### src/rtl/clk_sched_pkg.sv
// Shared definitions for the divided-clock scheduler: config FSM encoding,
// default channel count / counter width, and the channel-index width helper.
package clk_sched_pkg;

  localparam int N_DEF = 4;
  localparam int W_DEF = 20;

  typedef enum logic [1:0] {
    ST_IDLE  = 2'd0,
    ST_PEND  = 2'd1,
    ST_APPLY = 2'd2
  } cfg_state_t;

  // A single channel still needs a 1-bit index port.
  function automatic int idx_width(input int n);
    return (n > 1) ? $clog2(n) : 1;
  endfunction

endpackage

### src/rtl/clk_div_chan.sv
// One divided-clock channel: wrapping counter with registered tick strobe and
// square-wave enable, divisor load port and a boundary flag for the config FSM.
module clk_div_chan
  import clk_sched_pkg::*;
#(
  parameter int W = W_DEF
) (
  input  logic         clk,
  input  logic         rst,
  input  logic         ld,
  input  logic [W-1:0] ld_div,
  input  logic         sync,
  output logic         tick,
  output logic         clk_out,
  output logic         boundary
);

  logic [W-1:0] div;
  logic [W-1:0] cnt;
  logic [W-1:0] div_n;
  logic [W-1:0] cnt_n;
  logic [W-1:0] last;
  logic         wrap;

  assign last     = div - W'(1);
  assign wrap     = (div != '0) && (cnt == last);
  assign boundary = (div == '0) || wrap;

  always_comb begin
    div_n = div;
    cnt_n = cnt;
    if (ld) begin
      div_n = ld_div;
      cnt_n = '0;
    end else if ((div == '0) || sync || wrap) begin
      cnt_n = '0;
    end else begin
      cnt_n = cnt + W'(1);
    end
  end

  // Outputs are computed from next-state values so they line up with cnt.
  // A sync restart never strobes in its first cycle, even for D=1.
  always_ff @(posedge clk or negedge rst) begin
    if (!rst) begin
      div     <= '0;
      cnt     <= '0;
      tick    <= 1'b0;
      clk_out <= 1'b0;
    end else begin
      div     <= div_n;
      cnt     <= cnt_n;
      tick    <= (div_n != '0) && (cnt_n == (div_n - W'(1))) && !sync;
      clk_out <= (cnt_n < (div_n >> 1));
    end
  end

endmodule

### src/rtl/clk_div_sched.sv
// N-channel runtime-programmable clock-enable scheduler; divisor updates are
// queued in a single pending slot and applied only at the target's boundary.
//
//  state    | meaning
//  ---------+----------------------------------------------------------
//  ST_IDLE  | slot free, cfg_ready=1, accepts a new divisor
//  ST_PEND  | slot full, waiting for target's tick, D==0, or sync
//  ST_APPLY | one cycle: pending divisor loaded, target counter cleared
module clk_div_sched
  import clk_sched_pkg::*;
#(
  parameter int  N  = N_DEF,
  parameter int  W  = W_DEF,
  localparam int CW = idx_width(N)
) (
  input  logic          clk,
  input  logic          rst,
  input  logic          cfg_valid,
  output logic          cfg_ready,
  input  logic [CW-1:0] cfg_ch,
  input  logic [W-1:0]  cfg_div,
  input  logic          sync,
  output logic [N-1:0]  tick_out,
  output logic [N-1:0]  clk_out,
  output logic          busy
);

  localparam logic [CW:0] N_CH = (CW + 1)'(N);

  cfg_state_t    state;
  logic [CW-1:0] pend_ch;
  logic [W-1:0]  pend_div;
  logic [N-1:0]  bnd;
  logic [N-1:0]  ld;
  logic          xfer;
  logic          ch_ok;
  logic          pend_bnd;

  assign xfer     = cfg_valid && cfg_ready;
  assign ch_ok    = ({1'b0, cfg_ch} < N_CH);
  assign pend_bnd = bnd[pend_ch];

  for (genvar i = 0; i < N; i++) begin : g_chan
    // A sync during PEND loads in the same edge as the alignment.
    assign ld[i] = (pend_ch == CW'(i)) &&
                   ((state == ST_APPLY) || ((state == ST_PEND) && sync));

    clk_div_chan #(.W(W)) u_chan (
      .clk      (clk),
      .rst      (rst),
      .ld       (ld[i]),
      .ld_div   (pend_div),
      .sync     (sync),
      .tick     (tick_out[i]),
      .clk_out  (clk_out[i]),
      .boundary (bnd[i])
    );
  end

  always_ff @(posedge clk or negedge rst) begin
    if (!rst) begin
      state     <= ST_IDLE;
      pend_ch   <= '0;
      pend_div  <= '0;
      cfg_ready <= 1'b1;
      busy      <= 1'b0;
    end else begin
      case (state)
        ST_IDLE: begin
          if (xfer && ch_ok) begin
            pend_ch   <= cfg_ch;
            pend_div  <= cfg_div;
            state     <= ST_PEND;
            cfg_ready <= 1'b0;
            busy      <= 1'b1;
          end
        end
        ST_PEND: begin
          // Already applied alongside the sync, so skip the APPLY cycle.
          if (sync) begin
            state     <= ST_IDLE;
            cfg_ready <= 1'b1;
            busy      <= 1'b0;
          end else if (pend_bnd) begin
            state <= ST_APPLY;
          end
        end
        ST_APPLY: begin
          state     <= ST_IDLE;
          cfg_ready <= 1'b1;
          busy      <= 1'b0;
        end
        default: begin
          state     <= ST_IDLE;
          cfg_ready <= 1'b1;
          busy      <= 1'b0;
        end
      endcase
    end
  end

endmodule

### config.mk
export PLATFORM = ihp-sg13g2
export DESIGN_NAME = clk_div_sched
export DESIGN_NICKNAME = d
export VERILOG_FILES = /design/src/rtl/clk_sched_pkg.sv /design/src/rtl/clk_div_chan.sv /design/src/rtl/clk_div_sched.sv
export SDC_FILE = /design/constraint.sdc
export NUM_CORES = 1
export LEC_CHECK = 0
export ABC_AREA = 1
export ABC_CLOCK_PERIOD_IN_PS = 3700
export BUFFER_PORTS_ARGS = -buffer_cell sg13g2_buf_4
export CAP_MARGIN = 40
export CORE_MARGIN = 20
export CORE_UTILIZATION = 40
export CTS_CLUSTER_DIAMETER = 30
export CTS_CLUSTER_SIZE = 8
export DETAILED_ROUTE_END_ITERATION = 8
export HOLD_SLACK_MARGIN = 0.05
export PLACE_DENSITY_LB_ADDON = 0.3
export SYNTH_ARGS = -nofsm -noshare
export SYNTH_HDL_FRONTEND = slang
export SYNTH_SLANG_ARGS = --single-unit
### constraint.sdc
create_clock -name clk -period 3.7 [get_ports clk]
set_input_delay 0.74 -clock clk [delete_from_list [all_inputs] [get_ports clk]]
set_output_delay 0.74 -clock clk [all_outputs]
set_load 0.05 [all_outputs]
[Word-level counts from Yosys, hierarchy flattened]
Cells that the tools add are included.
Operators by class
  multiplexer cells: 24
  shift operators: 0
  $add $sub $neg: 12
  bitwise logic cells: 0
  order comparisons: 5
  multipliers: 0
  reduce and logical (&&, ||, !) cells: 49
  eq/ne operators: 16
  div/mod/pow operators: 0
Operators by type and width (count)
  2-to-1 mux 20 bit: 12
  equality test 20 bit: 8
  nonzero test 20 bit: 8
  subtractor 20 x 1 -> 20 bit (second input constant): 8
  adder 20 x 1 -> 20 bit (second input constant): 4
  logical NOT 20 bit: 4
  < comparator 20 x 19 -> 1 bit: 4
  logical AND 1 bit: 18
  logical OR 1 bit: 13
  equality test 2 bit (second input constant): 3
  2-to-1 mux 2 bit: 3
  AND reduction 2 bit: 3
  2-to-1 mux 1 bit: 5
  equality test 2 x 1 -> 1 bit (second input constant): 2
  logical NOT 2 bit: 2
  inequality test 2 bit (second input constant): 2
  one-hot mux 1 bit (2 select lines): 2
  one-hot mux 2 bit (2 select lines): 1
  < comparator 2 x 3 -> 1 bit (second input constant): 1
  inequality test 3 bit (second input constant): 1
  binary-select mux 1 bit (select 2 bit): 1
  logical NOT 1 bit: 1
Word-level totals
  input bits: 26
  flip-flop bits (word level): 194
  bits in writable memories: 0
  bits in latches: 0
  memories kept: 0
  logic and storage cells: 127
  memory bits (read-only): 0
  output and inout bits: 10

[Depth between registers and ports, before layout]
Gate-level depths: netlist (run 1).
  depth in word-level cells: 9
  mapped depth: 35
  gate-level depth less buffers: 35

[Modules after synthesis]
Synthesis (run 1) repeated with hierarchy kept, for this count alone.
Unflattened totals
  cell total of the unflattened synthesis: 2094
  area, all modules: 26604.2 um2
Modules (own cells, without submodules)
  clk_div_chan: cells an instance 491, seq. area each 2057.5 um2, area each 6121.3 um2, times used 4
  clk_div_sched: cells an instance 130, seq. area each 1273.7 um2, area each 2119.2 um2, times used 1

[Least setup slack after synthesis (run 1)]
Ideal clock, no wire load.
  kind: input-to-reg
  start point: input sync
  end point: register g_chan[3].u_chan.tick
  data required time: 3.574 ns
  path buffers: 3
  path slack: 0.477 ns
  setup time: 0.126 ns
  arrival: 3.097 ns
  cell stages on the path: 30
  cell sequence: buf_8 -> nand2_1 -> a21oi_2 -> buf_8 -> nand2_2 -> buf_8 -> o21ai_1 -> inv_2 -> nor2_2 -> nand2_2 -> nor2_2 -> nand2_2 -> nor3_2 -> nand2_2 -> nor2_2 -> nand2_2 -> nor3_2 -> nand2_2 -> nor2_2 -> nand2_2 -> nor2_2 -> nand2_2 -> nor2_2 -> nand2_1 -> xnor2_1 -> nor2_1 -> nor3_1 -> nand3_1 -> or4_1 -> nor3_2
Between the ends
  longest elaborated chain between the ends: 8
  elaborated cells on any way between the ends: 14
  those cells by class: 1 x add/sub; 1 x eq/ne; 3 x mux; 9 x reduce/logical
Ends and longest elaborated chain
  start: declaration: line clk_div_sched.sv:22  | input logic sync,
  logical AND 1 bit *: line clk_div_sched.sv:46  | ((state == ST_APPLY) || ((state == ST_PEND) && sync));
  logical OR 1 bit *: line clk_div_sched.sv:46
  logical AND 1 bit *: line clk_div_sched.sv:45  | assign ld[i] = (pend_ch == CW'(i)) &&
  2-to-1 mux 20 bit *: line clk_div_chan.sv:32  | if (ld) begin
  via g_chan[3].u_chan.div_n[0]: line clk_div_chan.sv:20  | logic [W-1:0] div_n;
  subtractor 20 x 1 -> 20 bit: line clk_div_chan.sv:53  | tick <= (div_n != '0) && (cnt_n == (div_n - W'(1))) && !sync;
  equality test 20 bit: line clk_div_chan.sv:53
  logical AND 1 bit * (2 in series): line clk_div_chan.sv:53
  end signal: assignment: line clk_div_chan.sv:53
  end: declaration: line clk_div_chan.sv:13  | output logic tick,
The timed path passes the listed nets; every way through them passes the cells marked *.
A chain may end at the register's enable or synchronous reset.

[Worst setup path after layout (run 1)]
  start point: register g_chan[2].u_chan.div[1]
  end point: register g_chan[2].u_chan.clk_out
Between the ends
  longest elaborated chain between the ends: 7
  elaborated cells on any way between the ends: 11
  those cells by class: 1 x add/sub; 1 x order compare; 1 x eq/ne; 3 x mux; 5 x reduce/logical
Ends and longest elaborated chain
  start: declaration: line clk_div_chan.sv:18  | logic [W-1:0] div;
  start signal: assignment: line clk_div_chan.sv:51  | div <= div_n;
  subtractor 20 x 1 -> 20 bit: line clk_div_chan.sv:25  | assign last = div - W'(1);
  equality test 20 bit: line clk_div_chan.sv:26  | assign wrap = (div != '0) && (cnt == last);
  logical AND 1 bit: line clk_div_chan.sv:26
  logical OR 1 bit *: line clk_div_chan.sv:35  | end else if ((div == '0) || sync || wrap) begin
  2-to-1 mux 20 bit *: line clk_div_chan.sv:35
  2-to-1 mux 20 bit *: line clk_div_chan.sv:32
  via g_chan[2].u_chan.cnt_n[11]: line clk_div_chan.sv:21  | logic [W-1:0] cnt_n;
  < comparator 20 x 19 -> 1 bit *: line clk_div_chan.sv:54  | clk_out <= (cnt_n < (div_n >> 1));
  end signal: assignment: line clk_div_chan.sv:54
  end: declaration: line clk_div_chan.sv:14  | output logic clk_out,
Marks and branches as above.

==> results of run 1 <==
-- Yosys cell counts, types with 5 or more instances --
| cell type | instances | area share |
|---|---|---|
| nand4_1 | 25 | 0.010 |
| inv_2 | 42 | 0.012 |
| xor2_1 | 6 | 0.0033 |
| xnor2_1 | 208 | 0.11 |
| nand2_1 | 282 | 0.078 |
| nand2_2 | 53 | 0.022 |
| and3_1 | 5 | 0.0024 |
| a21o_1 | 14 | 0.0068 |
| nor2_1 | 172 | 0.047 |
| a221oi_1 | 11 | 0.0061 |
| nand2b_2 | 6 | 0.0033 |
| buf_8 | 12 | 0.011 |
| nor2b_2 | 12 | 0.0058 |
| nand2b_1 | 27 | 0.0093 |
| dfrbpq_1 | 194 | 0.36 |
| o21ai_1 | 114 | 0.039 |
| nor3_1 | 29 | 0.010 |
| nor4_1 | 13 | 0.0054 |
| a21oi_1 | 60 | 0.021 |
| nor2b_1 | 22 | 0.0076 |
| nor3_2 | 55 | 0.034 |
| nand3b_1 | 10 | 0.0048 |
| inv_1 | 304 | 0.063 |
| buf_4 | 9 | 0.0050 |
| buf_2 | 10 | 0.0034 |
| nand3_1 | 60 | 0.021 |
| mux2_1 | 18 | 0.012 |
| buf_1 | 71 | 0.020 |
| nor2_2 | 83 | 0.034 |
| a22oi_1 | 35 | 0.014 |
-- registers in the layout (all words and copies together), names as in the netlist --
register / count
g_chan.u_chan.cnt: 80
g_chan.u_chan.clk_out: 4
pend_ch: 2
cfg_ready: 1
g_chan.u_chan.tick: 4
g_chan.u_chan.div: 80
pend_div: 20
state: 2
busy: 1
-- cell type report --
class                   instances  area (µm²)  share of cell area
repair buffers                125        1200              0.0431
multi-input cells            1333       13700               0.490
flip-flops and latches        194        9500               0.340
clock buffers                  49        1500              0.0538
clock inverters                 2        10.9            0.000390
inverters                     351        2030              0.0726
-- where the power goes --
part	internal [mW]	total, mW	switching, mW
clock network	1.29	1.97	0.677
registers	3.57	4.02	0.443
logic	1.16	3.10	1.94
total	6.02	9.08	3.06
-- worst paths after layout --
path	from	endpoint	slack, ns	cells after the start
worst max-delay path	g_chan[2].u_chan.div[1]	g_chan[2].u_chan.clk_out	0.32	27
min in group asynchronous	rst	g_chan[1].u_chan.cnt[19]	0.61	1
worst min register to register	busy	busy	0.32	2
max in group asynchronous	rst	g_chan[0].u_chan.div[3]	2.12	5
worst min-delay path	busy	busy	0.32	2
worst max register to register	g_chan[2].u_chan.div[1]	g_chan[2].u_chan.clk_out	0.32	27
-- worst min-delay path: stages (launching register included) --
cell      delay [ns]
dfrbpq_1        0.18
inv_1           0.04
o21ai_1         0.06
-- per-stage QoR --
| stage | hold WS, ns | cells |
|---|---|---|
| floorplan | 0.304 | 1982 |
| global placement | 0.295 | 2001 |
| detailed placement | 0.307 | 2001 |
| CTS | 0.318 | 2052 |
| global route | 0.356 | 2054 |
| finish | 0.318 | 2054 |
-- metal layers --
metal | global-route usage | up-vias | share of wire
Metal5 | 0 | - | 0.00099
Metal4 | 0.000678 | 4 | 0.032
Metal3 | 0.133 | 242 | 0.46
Metal2 | 0.186 | 5618 | 0.50
Metal1 | - | 6465 | -
-- cell families after synthesis --
family / count (synthesis) / synth area share
buf+inv: 455 / 0.119
simple gates: 863 / 0.300
xor+xnor: 214 / 0.118
flops: 194 / 0.361
mux: 18 / 0.0124
compound gates: 238 / 0.0894
-- timing repair --
action	CTS	global route
setup buffers	0	2
hold buffers	0	0
gates resized for setup	0	1
endpoints found under the setup margin	0	2
==> run summary, run 1 <==
Die Ht: 297 µm
Dpl ws: 0.0400 ns
Final Wtd Congestion: 0.493
Most used DFF post-synth: dfrbpq_1
Routed Metal2 length: 26.5 mm
Status: complete, but fails checks
Startpoint types: register
Worst Tran Pin Value: 0.316 ns
Final Max Tran Viols: 0
Violated checks: fanout limit
DRC Markers: 0
Avg Cell Area, Syn: 13.3 µm²
Routed length on Metal4: 1.66 mm
Antenna violations before repair: 0
Metal3 wire length: 24.3 mm
Static Leakage: 2440 nW
Mapped Nets: 2008
DR vias/cell: 6.00
Most common cell after layout, fill and taps aside: inv_1
Commonest cells after routing, fill and taps aside: 306 x inv_1, 282 x nand2_1, 208 x xnor2_1, 194 x dfrbpq_1, 172 x nor2_1
WP data arrival: 3.64 ns
FMAX: 296 MHz
Filler cells: 4069
Synth Warn #: 1
Slowest stage delay, CP: 0.27 ns
Worst slew margin: 0.874
Syn Std Cell Area: 26300 µm²
Final Util: 0.430
Clk slew on worst S/H paths: 0.03 ns
Initial DRC count: 591
Routed WL: 52.5 mm
I/O pin total: 36
Crit path max fanout: 7
Clock Latency Late Sink: 0.38 ns
Overall Power: 9.08 mW
Core area: 64900 µm²
Tmin final: 3.38 ns
Net count, final: 2080
Detailed-route via count: 12300
Vias in the first global route: 12600
Yosys reg bits: 194
Final setup skew: 0.00714 ns
CTS tree: built
Die ar.: 87900 µm²
PortBufs: 35
Hold Fails Final Rpt: 0
First-pass GRT wire length: 82.2 mm
Total gr overflow: 0
CP top delay family: simple AND/OR/NAND/NOR gates
Period Utilization, post-route: 0.913
Unrepaired setup endpoints after global routing: no
Finished Cell Area: 27900 µm²
DP Area: 26400 µm²
H-tree levels: 5
Yosys cell types: 38
Min setup slack post-route: 0.320 ns
Buf/Inv on CP: 3
Wire per inst: 25.6 µm
Kind of critical path: register to register
Starting Density: 0.406
CP endpoint kind: register
Register area share after synthesis: 0.361
Worst path slowest cell: nand3b_1
Router iterations before antenna repair: 4
Layout area overhead: 6.11%
Max_cap viols: 0
CTS Root Cell: buf_8
Pwr/cell area: 325 nW/µm²
Setup TNS: 0 ns
DPL Wire Length: 42.5 mm
All-Layer GR Usage: 0.0787
Max-fanout violation count: 1
Clock Tree Buf Depth: 3
# rows: 67
Tap cells: 0
Largest net degree at the start of global routing: 17
Final setup vio count: 0
Max rail drop VDD: 12.2 mV
CTS Sinks: 194
Share of layout cells above drive strength 1: 0.174
Post-Synthesis Cells: 1982
Chip Width: 297 µm
Worst Hold Class: register to register
CP required: 3.96 ns
CTS buffer count: 49
Antenna Nets Post-Route: 0
ANT cells: 0
(Power assumes the default switching activity.)
==> run 2: changes to the inputs <==
--- a/config.mk
+++ b/config.mk
@@ -5,8 +5,7 @@
 export SDC_FILE = /design/constraint.sdc
 export NUM_CORES = 1
 export LEC_CHECK = 0
-export ABC_AREA = 1
-export ABC_CLOCK_PERIOD_IN_PS = 3700
+export ABC_CLOCK_PERIOD_IN_PS = 4100
 export BUFFER_PORTS_ARGS = -buffer_cell sg13g2_buf_4
 export CAP_MARGIN = 40
 export CORE_MARGIN = 20
==> constraint.sdc (replaced) <==
create_clock -name clk -period 4.1 [get_ports clk]
set_input_delay 0.82 -clock clk [delete_from_list [all_inputs] [get_ports clk]]
set_output_delay 0.82 -clock clk [all_outputs]
set_load 0.05 [all_outputs]
==> run 2 against run 1 <==
  * The run still ends with fanout limit unresolved
  * Worst hold slack improved by 0.0064 ns
  * Combinational power rose by 36%
  * Sequential share of layout area fell by 4.2 points
  * Largest cell class unchanged
  * Largest power group is now combinational cells
  * Highest routed layer unchanged
==> run summary, run 2 <==
Status: complete, but fails checks
Violated checks: fanout limit
Crit path max fanout: 7 (unchanged)
Hold buffers post-CTS: 0 (unchanged)
PortBufs: 35 (unchanged)
Top cell type's share of synthesized area: 0.304 (-0.0572)
Final Max Tran Viols: 0 (unchanged)
Share of layout cells above drive strength 1: 0.0581 (-0.116)
Tmin final: 3.25 ns
CP endpoint kind: register
Mapped Nets: 2326 (+16%)
Final Wtd Congestion: 0.469 (-4.9%)
Startpoint types: input pin
Yosys cell types: 38 (unchanged)
Max-fanout violation count: 1 (unchanged)
Chip Width: 320 µm (+7.8%)
Total gr overflow: 0 (unchanged)
FF-to-FF setup slack: 0.88 ns (+0.56 ns)
Final setup vio count: 0 (unchanged)
Metal3 wire length: 29.3 mm (+21%)
CTS Root Cell: buf_16
CP required: 4.26 ns (+0.30 ns)
Core area: 77100 µm² (+19%)
Layout area overhead: 1.85%
Die ar.: 102000 µm² (+16%)
Worst Tran Pin Value: 0.694 ns (+0.378 ns)
Top post-synthesis cells by area: dfrbpq_1 30%, xnor2_1 8.3%, mux2_1 7.4%
Largest net degree at the start of global routing: 17 (unchanged)
Most frequent cell after synthesis: buf_1
Unrepaired setup endpoints after global routing: no
Tap cells: 0 (unchanged)
Register area share after synthesis: 0.304 (-0.0572)
Worst Hold Class: register to register
Clock Latency Late Sink: 0.30 ns (-0.08 ns)
Period Utilization, post-route: 0.792
WP data arrival: 3.41 ns (-0.23 ns)
Setup TNS: 0 ns (unchanged)
Avg Cell Area, Syn: 13.6 µm² (+2.4%)
ANT cells: 0 (unchanged)
Clk slew on worst S/H paths: 0.02 ns (about the same)
Worst slew margin: 0.723 (-0.151)
DR vias/cell: 7.07 (+18%)
Top Registers: g_chan.u_chan.cnt x80, g_chan.u_chan.div x80, pend_div x20
All-Layer GR Usage: 0.0861 (+0.00735)
Detailed-route via count: 15300 (+24%)
Router iterations before antenna repair: 5 (+1)
Final setup skew: 0.00508 ns (-0.00206 ns)
Wire per inst: 31.4 µm (+23%)
Kind of critical path: input pin to register
Die Ht: 320 µm (+7.8%)
Crit path to: g_chan[3].u_chan.tick
I/O pin total: 36 (unchanged)
Max_cap viols: 0 (unchanged)
FMAX: 308 MHz
Net count, final: 2194 (+5.5%)
Vias in the first global route: 14900 (+18%)
Worst R2R Path Depth: 14 (-48%)
Dpl ws: 0.562 ns (+0.523 ns)
Starting Density: 0.406 (about the same)
Antenna violations before repair: 0 (unchanged)
Post-CTS Setup Inserts: 0 (unchanged)
Pwr/cell area: 326 nW/µm² (+0.39%)
Commonest cells after routing, fill and taps aside: 219 x nor2_1, 194 x dfrbpq_1, 178 x xnor2_1, 131 x nand2_1, 127 x mux2_1
Post-Layout Cell Count: 2168 (+5.6%)
Leading area contributor after synthesis: dfrbpq_1
Static Leakage: 2990 nW (+23%)
DPL Wire Length: 52.9 mm (+25%)
Overall Power: 10.4 mW (+14%)
PostCTS Resize Cnt: 0 (unchanged)
Reg-to-reg startpoint: g_chan[3].u_chan.div[4]
Routed Metal2 length: 34.8 mm (+31%)
Hold Fails Final Rpt: 0 (unchanged)
Yosys reg bits: 194 (unchanged)
Commonest cells post-synth: 228 x buf_1, 219 x nor2_1, 194 x dfrbpq_1, 178 x xnor2_1, 131 x nand2_1
Most used DFF post-synth: dfrbpq_1
CP Launch Point: sync
Synth Warn #: 1 (unchanged)
Most common cell after layout, fill and taps aside: nor2_1
Clock Tree Buf Depth: 3 (unchanged)
CTS buffer count: 49 (unchanged)
DP Cell Count: 2117 (+5.8%)
Min setup slack post-route: 0.855 ns (+0.534 ns)
First-pass GRT wire length: 103 mm (+26%)
Max rail drop VDD: 7.00 mV (-43%)
Initial DRC count: 880 (+49%)
Routed WL: 68.2 mm (+30%)
Post-Synthesis Cells: 2300 (+16%)
# rows: 73 (+9.0%)
CTS tree: built
Syn Std Cell Area: 31300 µm² (+19%)
Routed length on Metal4: 3.93 mm (+140%)
Worst r2r dst: g_chan[3].u_chan.tick
H-tree levels: 5 (unchanged)
Antenna Nets Post-Route: 0 (unchanged)
DRC Markers: 0 (unchanged)
CTS Sinks: 194 (unchanged)
## run 2: layout make-up
| class | instances | area [µm²] |
|---|---|---|
| multi-input cells | 1654 | 18100 |
| inverters | 119 | 648 |
| fillers | 4783 | 45200 |
| flip-flops and latches | 194 | 9500 |
| clock inverters | 2 | 10.9 |
| repair buffers | 150 | 1350 |
| clock buffers | 49 | 2220 |
## run 2: metal layers
metal,up-vias,GRT usage,part of all wire
Metal5,-,0,0.00088
Metal4,13,0.00480,0.058
Metal3,526,0.133,0.43
Metal2,7209,0.215,0.51
Metal1,7589,-,-
## run 2: critical path, stage by stage
cell and delay (ns):
buf_4 0.09, nand3b_1 0.23, a21oi_1 0.33, buf_1 0.20
mux2_1 0.26, nor2_1 0.16, nand3b_1 0.24, nor3_2 0.21
nand3_1 0.14, xor2_1 0.14, xnor2_1 0.12, nor4_1 0.16
nand4_1 0.16, nor4_1 0.16
## run 2: cell families (layout without fill, tap and decap cells)
logic type                count (synthesis)  count (layout)  synth area share
AOI/OAI and AO/OA                       338             338             0.111
buffers and inverters                   452             320             0.117
DFF                                     194             194             0.304
and+or+nand+nor                         945             945             0.282
xor gates and xnor gates                244             244             0.113
muxes                                   127             127            0.0737
## run 2: per-stage QoR
stage / hold WS (ns) / area [µm²] / utilization
6_report: 0.324 / 31900 / 0.413
3_3_place_gp: 0.314 / 29600 / 0.384
3_5_place_dp: 0.317 / 29600 / 0.384
5_1_grt: 0.346 / 31900 / 0.413
4_1_cts: 0.304 / 31900 / 0.413
2_1_floorplan: 0.303 / 31300 / -
## run 2: worst min-delay path by stage
stage | from | endpoint | slack (ns) | cells past startpoint
2_1_floorplan | state[1] | busy | 0.30 | 2
3_3_place_gp | state[1] | busy | 0.31 | 1
3_5_place_dp | state[1] | busy | 0.32 | 1
4_1_cts | state[1] | cfg_ready | 0.30 | 1
5_1_grt | state[1] | cfg_ready | 0.35 | 1
6_report | state[1] | busy | 0.32 | 1
## run 2: where the power goes
group | switching [mW] | internal, mW
Combinational | 2.42 | 1.79
Clock | 0.726 | 1.73
Sequential | 0.534 | 3.19
==> run 3: changes to the inputs <==
--- a/config.mk
+++ b/config.mk
@@ -5,7 +5,7 @@
 export SDC_FILE = /design/constraint.sdc
 export NUM_CORES = 1
 export LEC_CHECK = 0
-export ABC_CLOCK_PERIOD_IN_PS = 4100
+export ABC_CLOCK_PERIOD_IN_PS = 2900
 export BUFFER_PORTS_ARGS = -buffer_cell sg13g2_buf_4
 export CAP_MARGIN = 40
 export CORE_MARGIN = 20
==> constraint.sdc (replaced) <==
create_clock -name clk -period 2.9 [get_ports clk]
set_input_delay 0.58 -clock clk [delete_from_list [all_inputs] [get_ports clk]]
set_output_delay 0.58 -clock clk [all_outputs]
set_load 0.05 [all_outputs]
==> run 3 against run 2 <==
  * The run still ends with fanout limit unresolved
  * Sequential share of layout area fell by 0.89 points
  * Core utilization increased by 1.3 points
  * Via count up 3.7%
  * First-iteration DRC count up 38%
  * Sequential power grew 40%
==> run summary, run 3 (synthesized netlist as in run 2, its figures left out) <==
Max rail drop VDD: 7.51 mV (+7.4%)
Clock Latency Late Sink: 0.30 ns (about the same)
Violated checks: fanout limit
Tmin final: 2.68 ns
Finished Cell Area: 32800 µm² (+3.1%)
Hold wc startpoint: state[1]
Starting Density: 0.406 (unchanged)
CTS buffer count: 49 (unchanged)
Status: complete, but fails checks
Commonest cells after routing, fill and taps aside: 219 x nor2_1, 202 x buf_1, 194 x dfrbpq_1, 178 x xnor2_1, 131 x nand2_1
Filler cells: 4742 (-0.86%)
Die ar.: 102000 µm² (unchanged)
DP Area: 30500 µm² (+3.1%)
CP required: 3.07 ns (-1.19 ns)
FMAX: 373 MHz
Vias in the first global route: 15400 (+3.4%)
WP data arrival: 2.86 ns (-0.55 ns)
CTS Root Cell: buf_16
Overall Power: 15.1 mW (+45%)
Core area: 77100 µm² (unchanged)
Worst Hold Class: register to register
Total gr overflow: 0 (unchanged)
H-tree levels: 5 (unchanged)
Pwr/cell area: 459 nW/µm² (+40%)
Final Wtd Congestion: 0.476 (+1.5%)
PortBufs: 35 (unchanged)
ANT cells: 0 (unchanged)
Most common cell after layout, fill and taps aside: nor2_1
Final Max Tran Viols: 0 (unchanged)
Final setup skew: 0.00703 ns (+0.00195 ns)
Antenna violations before repair: 0 (unchanged)
DR vias/cell: 6.97 (-1.5%)
Max-fanout violation count: 1 (unchanged)
Max_cap viols: 0 (unchanged)
Layout area overhead: 4.99%
Hold WS: 0.318 ns (-0.00607 ns)
Reg-to-reg startpoint: g_chan[2].u_chan.div[2]
Kind of critical path: register to register
Area of the multi-input gates: 18100 µm² (about the same)
All-Layer GR Usage: 0.0892 (+0.00312)
Worst r2r dst: g_chan[2].u_chan.clk_out
FF-to-FF setup slack: 0.22 ns (-0.66 ns)
Clk slew on worst S/H paths: 0.02 ns (about the same)
DP Cell Count: 2226 (+5.1%)
Post-Layout Cell Count: 2283 (+5.3%)
Hold EP: busy
# rows: 73 (unchanged)
Tap cells: 0 (unchanged)
Hold Fails Final Rpt: 0 (unchanged)
Unrepaired setup endpoints after global routing: no
Dpl ws: 0.0351 ns (-0.527 ns)
Final Util: 0.426 (+0.0128)
Initial DRC count: 1211 (+38%)
Routed WL: 70.5 mm (+3.4%)
DRC Markers: 0 (unchanged)
Final setup vio count: 0 (unchanged)
CTS tree: built
Min setup slack post-route: 0.216 ns (-0.639 ns)
Wire per inst: 30.9 µm (-1.8%)
Largest net degree at the start of global routing: 17 (unchanged)
DPL Wire Length: 55.6 mm (+5.2%)
Period Utilization, post-route: 0.926
Crit path max fanout: 7 (unchanged)
Setup TNS: 0 ns (unchanged)
Hold Crit Depth: 1 (unchanged)
Startpoint types: register
I/O pin total: 36 (unchanged)
Worst slew margin: 0.786 (+0.0624)
Net count, final: 2309 (+5.2%)
Worst R2R Path Depth: 15 (+1)
Worst Tran Pin Value: 0.537 ns (-0.157 ns)
Register area: 9500 µm² (unchanged)
Die Ht: 320 µm (unchanged)
CP endpoint kind: register
Static Leakage: 2940 nW (-1.7%)
CTS Sinks: 194 (unchanged)
Chip Width: 320 µm (unchanged)
First-pass GRT wire length: 107 mm (+4.0%)
Antenna Nets Post-Route: 0 (unchanged)
Share of layout cells above drive strength 1: 0.0675 (+0.00934)
Detailed-route via count: 15900 (+3.7%)
Router iterations before antenna repair: 5 (unchanged)
Top Registers: g_chan.u_chan.cnt x80, g_chan.u_chan.div x80, pend_div x20
Clock Tree Buf Depth: 3 (unchanged)
## run 3: cell types whose count changed in the layout (fill, tap and decap cells not counted)
cell | before | now
and3_1 | 16 | 15
buf_4 | 35 | 38
and3_2 | 0 | 1
buf_1 | 112 | 202
nor3_1 | 97 | 95
nor3_2 | 11 | 13
buf_2 | 3 | 20
buf_8 | 0 | 5
## run 3: cell type report
cell class / count / share of cell area
multi-input combinational: 1654 / 0.552
sequential: 194 / 0.289
timing repair buffer: 265 / 0.0706
clock buffer: 49 / 0.0677
inverter: 119 / 0.0197
clock inverter: 2 / 0.000331
## run 3: power breakdown
group	internal, mW	switching [mW]
logic	2.72	3.65
registers	4.51	0.692
clock network	2.45	1.03
total	9.68	5.37
## run 3: per-layer routing
metal   global-route usage  share of wire  up-vias  wire length (µm)
Metal3               0.137           0.43      562             30200
Metal2               0.226           0.52     7497             36400
Metal4             0.00321          0.054        7              3810
Metal5                   0        0.00044        -                31
Metal1                   -              -     7839                 -
## run 3: worst max path at each step
stage | endpoint | slack, ns | startpoint | depth (start not counted)
floorplan | g_chan[1].u_chan.tick | 0.11 | sync | 19
global placement | g_chan[3].u_chan.tick | 0.10 | sync | 16
detailed placement | g_chan[3].u_chan.tick | 0.04 | sync | 16
CTS | g_chan[0].u_chan.tick | 0.14 | g_chan[0].u_chan.div[1] | 13
global route | g_chan[0].u_chan.tick | 0.03 | g_chan[0].u_chan.div[1] | 12
finish | g_chan[2].u_chan.clk_out | 0.22 | g_chan[2].u_chan.div[2] | 15
## run 3: critical path, cell delays in order (launching register included)
cell and delay [ns]:
dfrbpq_1 0.24, or4_1 0.25, buf_1 0.12, nor3_1 0.21, a21oi_1 0.19, nor3_1 0.27
nand4_1 0.19, buf_1 0.12, nand3_1 0.08, buf_1 0.19, nor2_2 0.12, buf_1 0.10
a22oi_1 0.08, nand4_1 0.13, nor4_1 0.22, nor2_1 0.07
## run 3: timing repair
action	CTS	global route
endpoints found under the setup margin	0	7
setup buffers	0	6
hold buffers	0	0
resized for setup	0	5
hold endpoints to repair	0	0
